### src/rtl/light_pkg.sv
// Shared types and default timing for the lamp controller.
// The state enum is shared with anything that needs to decode lamp_controller's mode.
package light_pkg;

    typedef enum logic [1:0] {
        OFF       = 2'd0,
        ON_AUTO   = 2'd1,
        ON_MANUAL = 2'd2
    } lamp_state_t;

    localparam int DEBOUNCE_T_DEFAULT   = 50000;
    localparam int LONG_PRESS_T_DEFAULT = 1000000;

endpackage

### src/rtl/push_debounce.sv
// Two-flop synchronizer followed by a consecutive-disagreement debounce counter.
// dout only moves once the synchronized level has disagreed with it for DEBOUNCE_T cycles in a row.
module push_debounce
    import light_pkg::*;
#(
    parameter int DEBOUNCE_T = DEBOUNCE_T_DEFAULT
) (
    input  logic clk,
    input  logic rst,
    input  logic din,
    output logic dout
);

    localparam int CW = (DEBOUNCE_T > 1) ? $clog2(DEBOUNCE_T) : 1;

    logic          meta_reg;
    logic          sync_reg;
    logic          db_reg;
    logic [CW-1:0] cnt_reg;

    always_ff @(posedge clk or posedge rst) begin
        if (rst) begin
            meta_reg <= 1'b0;
            sync_reg <= 1'b0;
            db_reg   <= 1'b0;
            cnt_reg  <= '0;
        end else begin
            meta_reg <= din;
            sync_reg <= meta_reg;
            // Any agreeing cycle restarts the count, so short glitches never accumulate.
            if (sync_reg == db_reg) begin
                cnt_reg <= '0;
            end else if (cnt_reg == CW'(DEBOUNCE_T - 1)) begin
                db_reg  <= sync_reg;
                cnt_reg <= '0;
            end else begin
                cnt_reg <= cnt_reg + 1'b1;
            end
        end
    end

    assign dout = db_reg;

endmodule

### src/rtl/lamp_controller.sv
// Lamp on/off controller: debounced push-button, short/long press classification
// and a three-mode lamp FSM that also gates the auto-shutdown timer.
module lamp_controller
    import light_pkg::*;
#(
    parameter int DEBOUNCE_T   = DEBOUNCE_T_DEFAULT,
    parameter int LONG_PRESS_T = LONG_PRESS_T_DEFAULT
) (
    input  logic clk,
    input  logic rst,
    input  logic push,
    input  logic auto_off,
    output logic lamp,
    output logic timer_en
);

    localparam int HW = $clog2(LONG_PRESS_T + 1);

    logic          db;
    logic          db_prev_reg;
    logic [HW-1:0] hold_reg;
    logic          long_ev;
    logic          short_ev;
    lamp_state_t   state_reg;

    push_debounce #(
        .DEBOUNCE_T(DEBOUNCE_T)
    ) u_debounce (
        .clk  (clk),
        .rst  (rst),
        .din  (push),
        .dout (db)
    );

    // Hold counter saturates so a very long press cannot wrap into a second long event.
    always_ff @(posedge clk or posedge rst) begin
        if (rst) begin
            db_prev_reg <= 1'b0;
            hold_reg    <= '0;
        end else begin
            db_prev_reg <= db;
            if (!db) begin
                hold_reg <= '0;
            end else if (hold_reg != HW'(LONG_PRESS_T)) begin
                hold_reg <= hold_reg + 1'b1;
            end
        end
    end

    assign long_ev  = db && (hold_reg == HW'(LONG_PRESS_T - 1));
    // On the falling cycle the counter still holds the press length; it clears one edge later.
    assign short_ev = db_prev_reg && !db && (hold_reg < HW'(LONG_PRESS_T));

    // A press always takes priority over auto_off when both land in the same cycle.
    always_ff @(posedge clk or posedge rst) begin
        if (rst) begin
            state_reg <= OFF;
        end else begin
            case (state_reg)
                OFF: begin
                    if (long_ev) begin
                        state_reg <= ON_MANUAL;
                    end else if (short_ev) begin
                        state_reg <= ON_AUTO;
                    end
                end
                ON_AUTO: begin
                    if (long_ev) begin
                        state_reg <= ON_MANUAL;
                    end else if (short_ev || auto_off) begin
                        state_reg <= OFF;
                    end
                end
                ON_MANUAL: begin
                    if (long_ev) begin
                        state_reg <= ON_AUTO;
                    end else if (short_ev) begin
                        state_reg <= OFF;
                    end
                end
                default: state_reg <= OFF;
            endcase
        end
    end

    assign lamp     = (state_reg != OFF);
    assign timer_en = (state_reg == ON_AUTO);

endmodule
### config.mk
export PLATFORM = ihp-sg13g2
export DESIGN_NAME = lamp_controller
export DESIGN_NICKNAME = d
export VERILOG_FILES = /design/src/rtl/light_pkg.sv /design/src/rtl/push_debounce.sv /design/src/rtl/lamp_controller.sv
export SDC_FILE = /design/constraint.sdc
export NUM_CORES = 1
export LEC_CHECK = 0
export BUFFER_PORTS_ARGS = -buffer_cell sg13g2_buf_2
export CELL_PAD_IN_SITES_DETAIL_PLACEMENT = 0
export CELL_PAD_IN_SITES_GLOBAL_PLACEMENT = 1
export CORE_UTILIZATION = 40
export DETAILED_ROUTE_END_ITERATION = 16
export PLACE_DENSITY_LB_ADDON = 0.1
export SETUP_SLACK_MARGIN = 0.05
export SKIP_CTS_REPAIR_TIMING = 1
export SYNTH_ARGS = -nofsm -noshare
export SYNTH_HDL_FRONTEND = slang
export SYNTH_SLANG_ARGS = --single-unit
### constraint.sdc
create_clock -name clk -period 1.41 [get_ports clk]
set_input_delay 0.0705 -clock clk [delete_from_list [all_inputs] [get_ports clk]]
set_output_delay 0.0705 -clock clk [all_outputs]
set_load 0.02 [all_outputs]
# Yosys cells after proc, flatten, opt, wreduce, memory -nomap -nowiden
# Index checks and enable logic that the tools add are counted.
# totals
register_bits	42
latch_bits	0
ramBits	0
romBits	0
output_inout_bits	2
elab_cells	41
n_memories	0
# op_classes
add_sub_neg	2
n_mul	0
div_mod_pow	0
n_lt_le_gt_ge	1
eq_ne	10
n_shift	0
mux	11
bitwise_logic	1
n_reduce_logical	9
# op_table
operator	n
$mux W20	2
$mux W16	2
$add A20 B1 Y20 const B	1
$eq A20 B20 Y1 const B	1
$lt A20 B20 Y1 const B	1
$ne A20 B20 Y1 const B	1
$add A16 B1 Y16 const B	1
$eq A16 B16 Y1 const B	1
$mux W2	6
$ne A3 B3 Y1 const B	2
$pmux W2 S3	1
$logic_and A1 B1 Y1	3
$ne A3 B1 Y1 const B	1
$reduce_and A3 Y1	1
$eq A2 B1 Y1 const B	1
$eq A2 B2 Y1 const B	1
$logic_not A2 Y1	1
$ne A2 B2 Y1 const B	1
$reduce_and A2 Y1	1
$reduce_bool A2 Y1	1
$eq A1 B1 Y1	1
$logic_not A1 Y1	1
$logic_or A1 B1 Y1	1
$not A1 Y1	1

# Longest topological paths before layout
# Gate-level depths: netlist of the first run.
# logic_depth
word_depth	7
mapped_depth	7

# Hierarchy
# A second synthesis of the first run with hierarchy kept.
# unflattened
cells_unflattened	210
area_unflattened_um2	3743.1
# by_module_without_submodules
module	instances	cells_each	area_each_um2
lamp_controller	1	122	2124.6
push_debounce	1	88	1618.4

# Worst setup path after synthesis of the first run
# OpenSTA, ideal clock, no wires.
# synth_timing
path_kind	register to register
startpoint	reg hold_reg[0]
endpoint	reg hold_reg[17]
arrival_ps	1055
required_time_ps	1293
slack_ps	238
path_stages_with_launch	8
period_less_slack_ps	1172
path_cell_list	dfrbpq_1 nand4_1 buf_4 or4_1 buf_4 nor4_2 xor2_1 and2_1
# synth_between
elab_chain_cells	3
# synth_lines
item	line	rtl
start: declaration	lamp_controller.sv:21	logic [HW-1:0] hold_reg;
start signal: assignment	lamp_controller.sv:45	hold_reg <= hold_reg + 1'b1;
$add A20 B1 Y20	lamp_controller.sv:45	
$mux W20	lamp_controller.sv:44	end else if (hold_reg != HW'(LONG_PRESS_T)) begin
$mux W20	lamp_controller.sv:42	if (!db) begin
# Several ways; a longest one is shown, not always the timed one. The select of a mux whose other input is x is not followed.
# A chain may end at the register's enable or synchronous reset.

# Worst setup path after layout of the first run
# layout_timing
startpoint	reg hold_reg[9]
endpoint	reg hold_reg[18]
# The elaborated chain is that of the path after synthesis.

==> results.yml, run 1 <==
status:
  status: "completed"
worst_setup_path:
  cpPeakStageDelay_ns: 0.23
  crit_family: "simple AND/OR/NAND/NOR gates"
  cp_num_buf_inv: 1
  cp_slowest_cell: "dfrbpq_1"
  critPathMaxFanout: 7
  end_kind: "register"
  start_kind: "register"
  arrival_ns: 1.36
  critPathRequiredTime_ns: 1.52
  worstSetupPathType: "register to register"
  crit_chain: "nand4_1, or4_1, buf_4, nor3_1, xnor2_1, and2_1"
die:
  pin_count: 6
  die_height_um: 132
  coreArea_um2: 9120
  rows: 25
  tap_cells: 0
  initial_core_util: 0.413
  die_w_um: 132
  die-area_um2: 17400
sta:
  worst_slew_pin_slew_ns: 0.273
  post-route-period-util: 0.889
  setup_viol: 0
  rsz0062_at_grt: "true"
  finalSetupTns_ns: 0
  clock.fmax_mhz: 798
  fin_skew_ns: 0.00316
  drv_fanout: 0
  report.final.slew_viol_count: 0
  finalCriticalPeriod_ns: 1.25
  maxSlewHeadroom: 0.891
  hold_viol: 0
final_layout:
  finalInstanceArea_um2: 4070
  largest_reg_flops: 20
  final_common_cell: "dfrbpq_1"
  final_cell_mix: "dfrbpq_1 (42), nor2_1 (24), xnor2_1 (19)"
  diodes: 0
  fin_nets: 239
  drive_gt1_frac: 0.0879
  area_growth_pct: 7.99
clock_tree:
  cts.sink_count: 42
  cts-root-buf: "buf_4"
  cts_tree: "done"
  cts_buffers: 9
  clk_pin_slew_worst_paths_ns: 0.05
  clock_path_buffers: 2
  cts_max_level: 3
  clk_latency_ns: 0.22
power:
  fin_total_pwr_w: 0.00217
  p_per_area_nw_per_um2: 533
  p_leak_nw: 329
  ir_worst_vdd_mv: 4.15
drt:
  routed-via-count: 1434
  drtIter0Drc: 72
  wl_per_cell_um: 22.0
  firstDrtPassIters: 4
  wl_metal3_um: 2520
  postRouteAntennaNets: 0
  drc: 0
  drt_wl_total_um: 5260
  via_per_inst: 6.00
  wl_metal4_um: 83
  wl_metal2_um: 2650
global_routing:
  grt_util_all_layers: 0.0461
  grt_max_degree: 9
  grt_pass1_wl_um: 8910
  grt_pass1_vias: 1558
  grt_overflow: 0
  antenna_found_initial: 0
synthesis:
  synth_nets: 213
  ys_seq_elements: 42
  synth_cell_types: 23
  synth_area_um2: 3770
  synth_seq_area_share: 0.546
  syn_inst: 209
  synth_warnings: 1
  avgSynthCellArea_um2: 18.0
placed_design:
  gp_congestion: 0.451
  port_buffers: 5
  dpl.hpwl_um: 3900
  place_area_um2: 3850
min_path:
  hold_class: "primary input to register"
flow_run:
  max_cap_violations: 0
worst paths after layout:
path	start	end	slack (ns)	cells past startpoint
setup / recovery	hold_reg[9]	hold_reg[18]	0.16	6
hold / removal	auto_off	state_reg[0]	0.08	4
setup reg to reg	hold_reg[9]	hold_reg[18]	0.16	6
hold reg to reg	u_debounce.meta_reg	u_debounce.sync_reg	0.20	0
max in group asynchronous	rst	state_reg[0]	0.84	4
min in group asynchronous	rst	hold_reg[11]	0.18	2
final cells by class:
| type | instances | area (um2) |
|---|---|---|
| Clock buffer | 9 | 131 |
| Clock inverter | 6 | 32.7 |
| Fill cell | 554 | 5050 |
| Inverter | 9 | 49.0 |
| Multi-Input combinational cell | 151 | 1610 |
| Sequential cell | 42 | 2060 |
| Timing Repair Buffer | 22 | 192 |
power by group:
group | switching, W | internal, W
registers | 0.00000509 | 0.00161
logic | 0.0000239 | 0.0000120
clock network | 0.000268 | 0.000247
total | 0.000297 | 0.00187
cells by family after synthesis:
| family | count (synthesis) | share of synthesized area |
|---|---|---|
| simple gates | 112 | 0.277 |
| flops | 42 | 0.546 |
| xor+xnor | 35 | 0.135 |
| buf+inv | 16 | 0.0303 |
| compound gates | 3 | 0.00722 |
| mux | 1 | 0.00481 |
worst reg2reg max path, stage by stage, from the launching register on:
cell	delay [ns]
dfrbpq_1	0.23
nand4_1	0.18
or4_1	0.23
buf_4	0.10
nor3_1	0.15
xnor2_1	0.13
and2_1	0.10
cell usage after synthesis:
| master | number | area share |
|---|---|---|
| buf_4 | 2 | 0.0077 |
| nor2_1 | 24 | 0.046 |
| nand2_1 | 15 | 0.029 |
| or2_1 | 5 | 0.012 |
| and4_1 | 2 | 0.0077 |
| and2_1 | 18 | 0.043 |
| o21ai_1 | 1 | 0.0024 |
| or4_1 | 1 | 0.0039 |
| nor4_2 | 4 | 0.023 |
| nand2b_1 | 4 | 0.0096 |
| nand3b_1 | 2 | 0.0067 |
| nor3_1 | 10 | 0.024 |
| nor2b_1 | 4 | 0.0096 |
| xnor2_1 | 19 | 0.073 |
| buf_1 | 5 | 0.0096 |
| dfrbpq_1 | 42 | 0.55 |
| mux2_1 | 1 | 0.0048 |
| a21oi_1 | 2 | 0.0048 |
| inv_1 | 9 | 0.013 |
| xor2_1 | 16 | 0.062 |
| nand4_1 | 9 | 0.026 |
| nor4_1 | 4 | 0.012 |
| nand3_1 | 10 | 0.024 |
metal layers:
metal | vias up | share of wire | track usage
Metal1 | 784 | - | -
Metal2 | 637 | 0.51 | 0.111
Metal3 | 13 | 0.48 | 0.0774
Metal4 | 0 | 0.016 | 0.000542
Metal5 | - | 0 | 0
stage by stage:
| stage | hold WS, ns | worst slack (ns) | instances | utilization |
|---|---|---|---|---|
| finish | 0.0820 | 0.157 | 239 | 0.446 |
| global route | 0.0762 | 0.0325 | 239 | 0.446 |
| CTS | -0.0796 | 0.133 | 236 | 0.440 |
| detailed placement | 0.163 | 0.156 | 221 | 0.422 |
| global placement | 0.163 | 0.175 | 221 | 0.422 |
| floorplan | 0.103 | 0.238 | 209 | - |
Note: power is estimated with default switching activity, not from simulation.
==> inputs of run 2 (changes only) <==
- SKIP_CTS_REPAIR_TIMING: 1 -> not set
- clock period: 1.41 -> 1.5 ns (I/O delays scaled with it)
==> run 2 against run 1 <==
Sequential cell count stayed put. Fmax decreased by 3.1%. Die area unchanged. Power shrank 6.2%. Non-clock buffer count fell by 3. Combinational power shrank 6.9%. Clock-buffer cell count did not move. Design area fell by 1.1%. Via count down 2.3%. Worst setup slack improved by 0.050 ns. Hold slack worse by 0.015 ns. Critical path type unchanged. Largest power group unchanged.
==> results.yml, run 2 (synthesis results as in run 1) <==
status:
  status: "completed"
global_routing:
  antenna_found_initial: 0
  grt_pass1_vias: 1506
  grt_util_all_layers: 0.0451
  grt_overflow: 0
  grt_pass1_wl_um: 8780
  grt_max_degree: 9
worst_setup_path:
  worstSetupPathType: "register to register"
  arrival_ns: 1.40
  end_kind: "register"
  critPathMaxFanout: 7
  critPathRequiredTime_ns: 1.61
  regToRegStartpoint: "hold_reg[0]"
  worstSetupStartpoint: "hold_reg[0]"
  start_kind: "register"
sta:
  hold_viol: 0
  maxSlewHeadroom: 0.888
  post-route-period-util: 0.862
  fin_skew_ns: 0.00470
  finalSetupTns_ns: 0
  report.final.slew_viol_count: 0
  finalCriticalPeriod_ns: 1.29
  setup_viol: 0
  clock.fmax_mhz: 773
  worst_slew_pin_slew_ns: 0.282
  drv_fanout: 0
  rsz0062_at_grt: "false"
  worst_slack_ns: 0.207
clock_tree:
  cts_setup_buffers: 0
  cts-root-buf: "buf_4"
  cts_resized: 0
  cts_buffers: 9
  cts_max_level: 3
  cts_tree: "done"
  postCtsHoldBufs: 1
  clk_pin_slew_worst_paths_ns: 0.04
  clk_latency_ns: 0.23
  cts.sink_count: 42
  clock_path_buffers: 2
final_layout:
  finish.utilization: 0.441
  final_cell_mix: "dfrbpq_1 (42), nor2_1 (24), xnor2_1 (19)"
  largest_reg_flops: 20
  diodes: 0
  area_growth_pct: 6.79
  final_common_cell: "dfrbpq_1"
  fin_cells: 236
  drive_gt1_frac: 0.0805
  fin_nets: 236
  n_fill_cell: 547
placed_design:
  dpl.hpwl_um: 3820
  port_buffers: 5
  dp.cells: 220
  gp_congestion: 0.452
  pre_cts_ws_ns: 0.209
power:
  p_per_area_nw_per_um2: 506
  ir_worst_vdd_mv: 3.14
  p_leak_nw: 333
drt:
  firstDrtPassIters: 4
  drc: 0
  via_per_inst: 5.94
  drtIter0Drc: 55
  wl_per_cell_um: 21.9
  drt_wl_total_um: 5180
  routed-via-count: 1401
  postRouteAntennaNets: 0
min_path:
  worstHoldStart: "auto_off"
  hold_class: "primary input to register"
die:
  tap_cells: 0
  die_w_um: 132
  die-area_um2: 17400
  rows: 25
  pin_count: 6
  die_height_um: 132
  initial_core_util: 0.413
  coreArea_um2: 9120
flow_run:
  max_cap_violations: 0
==> run 2: cell count changes in the layout (fill, tap and decap cells not counted), sizes merged <==
cell,before,now
buf,30,27
==> run 2: cell type report <==
type	instances	area (um2)	share of cell area
multi-input cells	151	1600	0.397
clock buffers	9	131	0.0325
inverters	9	49.0	0.0122
flip-flops and latches	42	2060	0.511
clock inverters	6	32.7	0.00812
repair buffers	19	158	0.0392
==> run 2: power breakdown <==
part | switching (W) | internal, W | total [W]
Combinational | 0.0000223 | 0.0000112 | 0.0000335
Sequential | 0.00000491 | 0.00152 | 0.00152
Clock | 0.000247 | 0.000232 | 0.000479
==> run 2: worst paths after layout <==
path / cells after the start / to / slack (ns)
max reg2reg: 5 / hold_reg[19] / 0.21
min in group asynchronous: 2 / hold_reg[5] / 0.15
min: 4 / state_reg[0] / 0.07
max in group asynchronous: 4 / u_debounce.cnt_reg[13] / 0.94
max: 5 / hold_reg[19] / 0.21
min reg2reg: 0 / u_debounce.sync_reg / 0.20
==> run 2: stage by stage <==
stage	area (um2)	power, W	hold slack (ns)
floorplan	3770	0.00156	0.107
global placement	3840	0.00157	0.167
detailed placement	3840	0.00157	0.167
CTS	4020	0.00206	0.0541
global route	4020	0.00210	0.0473
finish	4020	0.00204	0.0666
==> run 2: critical path: stages, from the launching register on <==
cell and delay (ns):
dfrbpq_1 0.23, nand4_1 0.15, or4_1 0.35, nor4_2 0.20
xor2_1 0.15, and2_1 0.10
==> run 2: metal layers <==
metal | up-vias | global-route usage | routed length (um) | share of wire
Metal5 | - | 0 | 0 | 0
Metal4 | 0 | 0 | 17 | 0.0033
Metal3 | 6 | 0.0733 | 2340 | 0.45
Metal2 | 615 | 0.112 | 2820 | 0.54
Metal1 | 780 | - | - | -
==> inputs of run 3 (changes only) <==
- CORE_MARGIN: not set -> 22
==> run 3 against run 2 <==
Clock skew about the same. Fmax grew 2.1%. Clock power increased by 3%. Register-to-register slack better by 0.03 ns. Critical path type unchanged. Critical path depth increased by 1. Via count rose by 3.1%. Worst setup slack better by 0.027 ns. Design area grew 0.18%.
==> results.yml, run 3 (synthesis results as in run 1) <==
die:
  coreArea_um2: 9160
  tap_cells: 0
  pin_count: 6
  die_height_um: 141
  initial_core_util: 0.411
  die_w_um: 141
  die-area_um2: 19900
  rows: 25
clock_tree:
  clk_pin_slew_worst_paths_ns: 0.05
  cts.sink_count: 42
  cts_setup_buffers: 0
  clk_latency_ns: 0.23
  cts_resized: 0
  cts_tree: "done"
  postCtsHoldBufs: 1
  cts_buffers: 9
  cts_max_level: 3
  clock_path_buffers: 2
  cts-root-buf: "buf_4"
power:
  p_leak_nw: 336
  fin_total_pwr_w: 0.00205
  p_per_area_nw_per_um2: 508
  ir_worst_vdd_mv: 3.43
final_layout:
  largest_reg_flops: 20
  drive_gt1_frac: 0.0802
  area_growth_pct: 6.98
  final_common_cell: "dfrbpq_1"
  fin_nets: 237
  finish.utilization: 0.440
  diodes: 0
  final_cell_mix: "dfrbpq_1 (42), nor2_1 (24), xnor2_1 (19)"
placed_design:
  dpl.hpwl_um: 3910
  port_buffers: 5
  gp_congestion: 0.465
drt:
  wl_metal2_um: 2700
  drtIter0Drc: 67
  wl_metal3_um: 2460
  firstDrtPassIters: 4
  wl_metal4_um: 77
  postRouteAntennaNets: 0
  via_per_inst: 6.09
  routed-via-count: 1444
  dr.max_layer_used: "Metal4"
  drc: 0
  wl_per_cell_um: 22.1
  drt_wl_total_um: 5240
global_routing:
  grt_util_all_layers: 0.0396
  grt_pass1_vias: 1523
  grt_pass1_wl_um: 8650
  antenna_found_initial: 0
  grt_overflow: 0
  grt_max_degree: 9
sta:
  report.final.slew_viol_count: 0
  hold_viol: 0
  rsz0062_at_grt: "false"
  worst_slew_pin_slew_ns: 0.273
  finalSetupTns_ns: 0
  setup_viol: 0
  finalCriticalPeriod_ns: 1.27
  post-route-period-util: 0.844
  clock.fmax_mhz: 789
  maxSlewHeadroom: 0.891
  drv_fanout: 0
  fin_skew_ns: 0.00508
worst_setup_path:
  ff2ff_setup_slack_ns: 0.23
  critPathRequiredTime_ns: 1.62
  start_kind: "register"
  arrival_ns: 1.39
  critPathMaxFanout: 6
  worstSetupPathType: "register to register"
  end_kind: "register"
flow_run:
  max_cap_violations: 0
min_path:
  hold_class: "primary input to register"
status:
  status: "completed"
## run 3: critical path: stages (launching register included)
cell	delay, ns
dfrbpq_1	0.23
nand4_1	0.15
buf_1	0.16
nor4_1	0.27
nand3_1	0.16
xnor2_1	0.09
and2_1	0.10
## run 3: worst paths after layout
kind | startpoint | endpoint | cells past startpoint
min | auto_off | state_reg[0] | 4
max | hold_reg[2] | hold_reg[13] | 6
max in group asynchronous | rst | hold_reg[19] | 4
min in group asynchronous | rst | u_debounce.dout | 2
min reg2reg | u_debounce.meta_reg | u_debounce.sync_reg | 0
max reg2reg | hold_reg[2] | hold_reg[13] | 6
## run 3: final cells by class
class / count / area [um2]
Clock buffer: 9 / 131
Clock inverter: 6 / 32.7
Fill cell: 549 / 5130
Inverter: 9 / 49.0
Multi-Input combinational cell: 151 / 1600
Sequential cell: 42 / 2060
Timing Repair Buffer: 20 / 165
## run 3: stage by stage
step,cell area [um2],std cells,setup slack [ns],hold slack (ns)
after floorplan,3770,209,0.328,0.107
after global placement,3850,221,0.223,0.169
after detailed placement,3850,221,0.220,0.169
after CTS,4030,237,0.196,0.0717
after global routing,4030,237,0.0950,0.101
final,4030,237,0.233,0.0842
## run 3: report_power, final
| part | total [W] | switching [W] | internal [W] |
|---|---|---|---|
| Sequential | 0.00152 | 0.00000490 | 0.00152 |
| Combinational | 0.0000332 | 0.0000220 | 0.0000112 |
| Clock | 0.000493 | 0.000260 | 0.000232 |
## run 3: routing by layer
metal	vias to the layer above	GRT usage
Metal2	653	0.0933
Metal5	-	0
Metal3	15	0.0678
Metal4	0	0.000475
Metal1	776	-
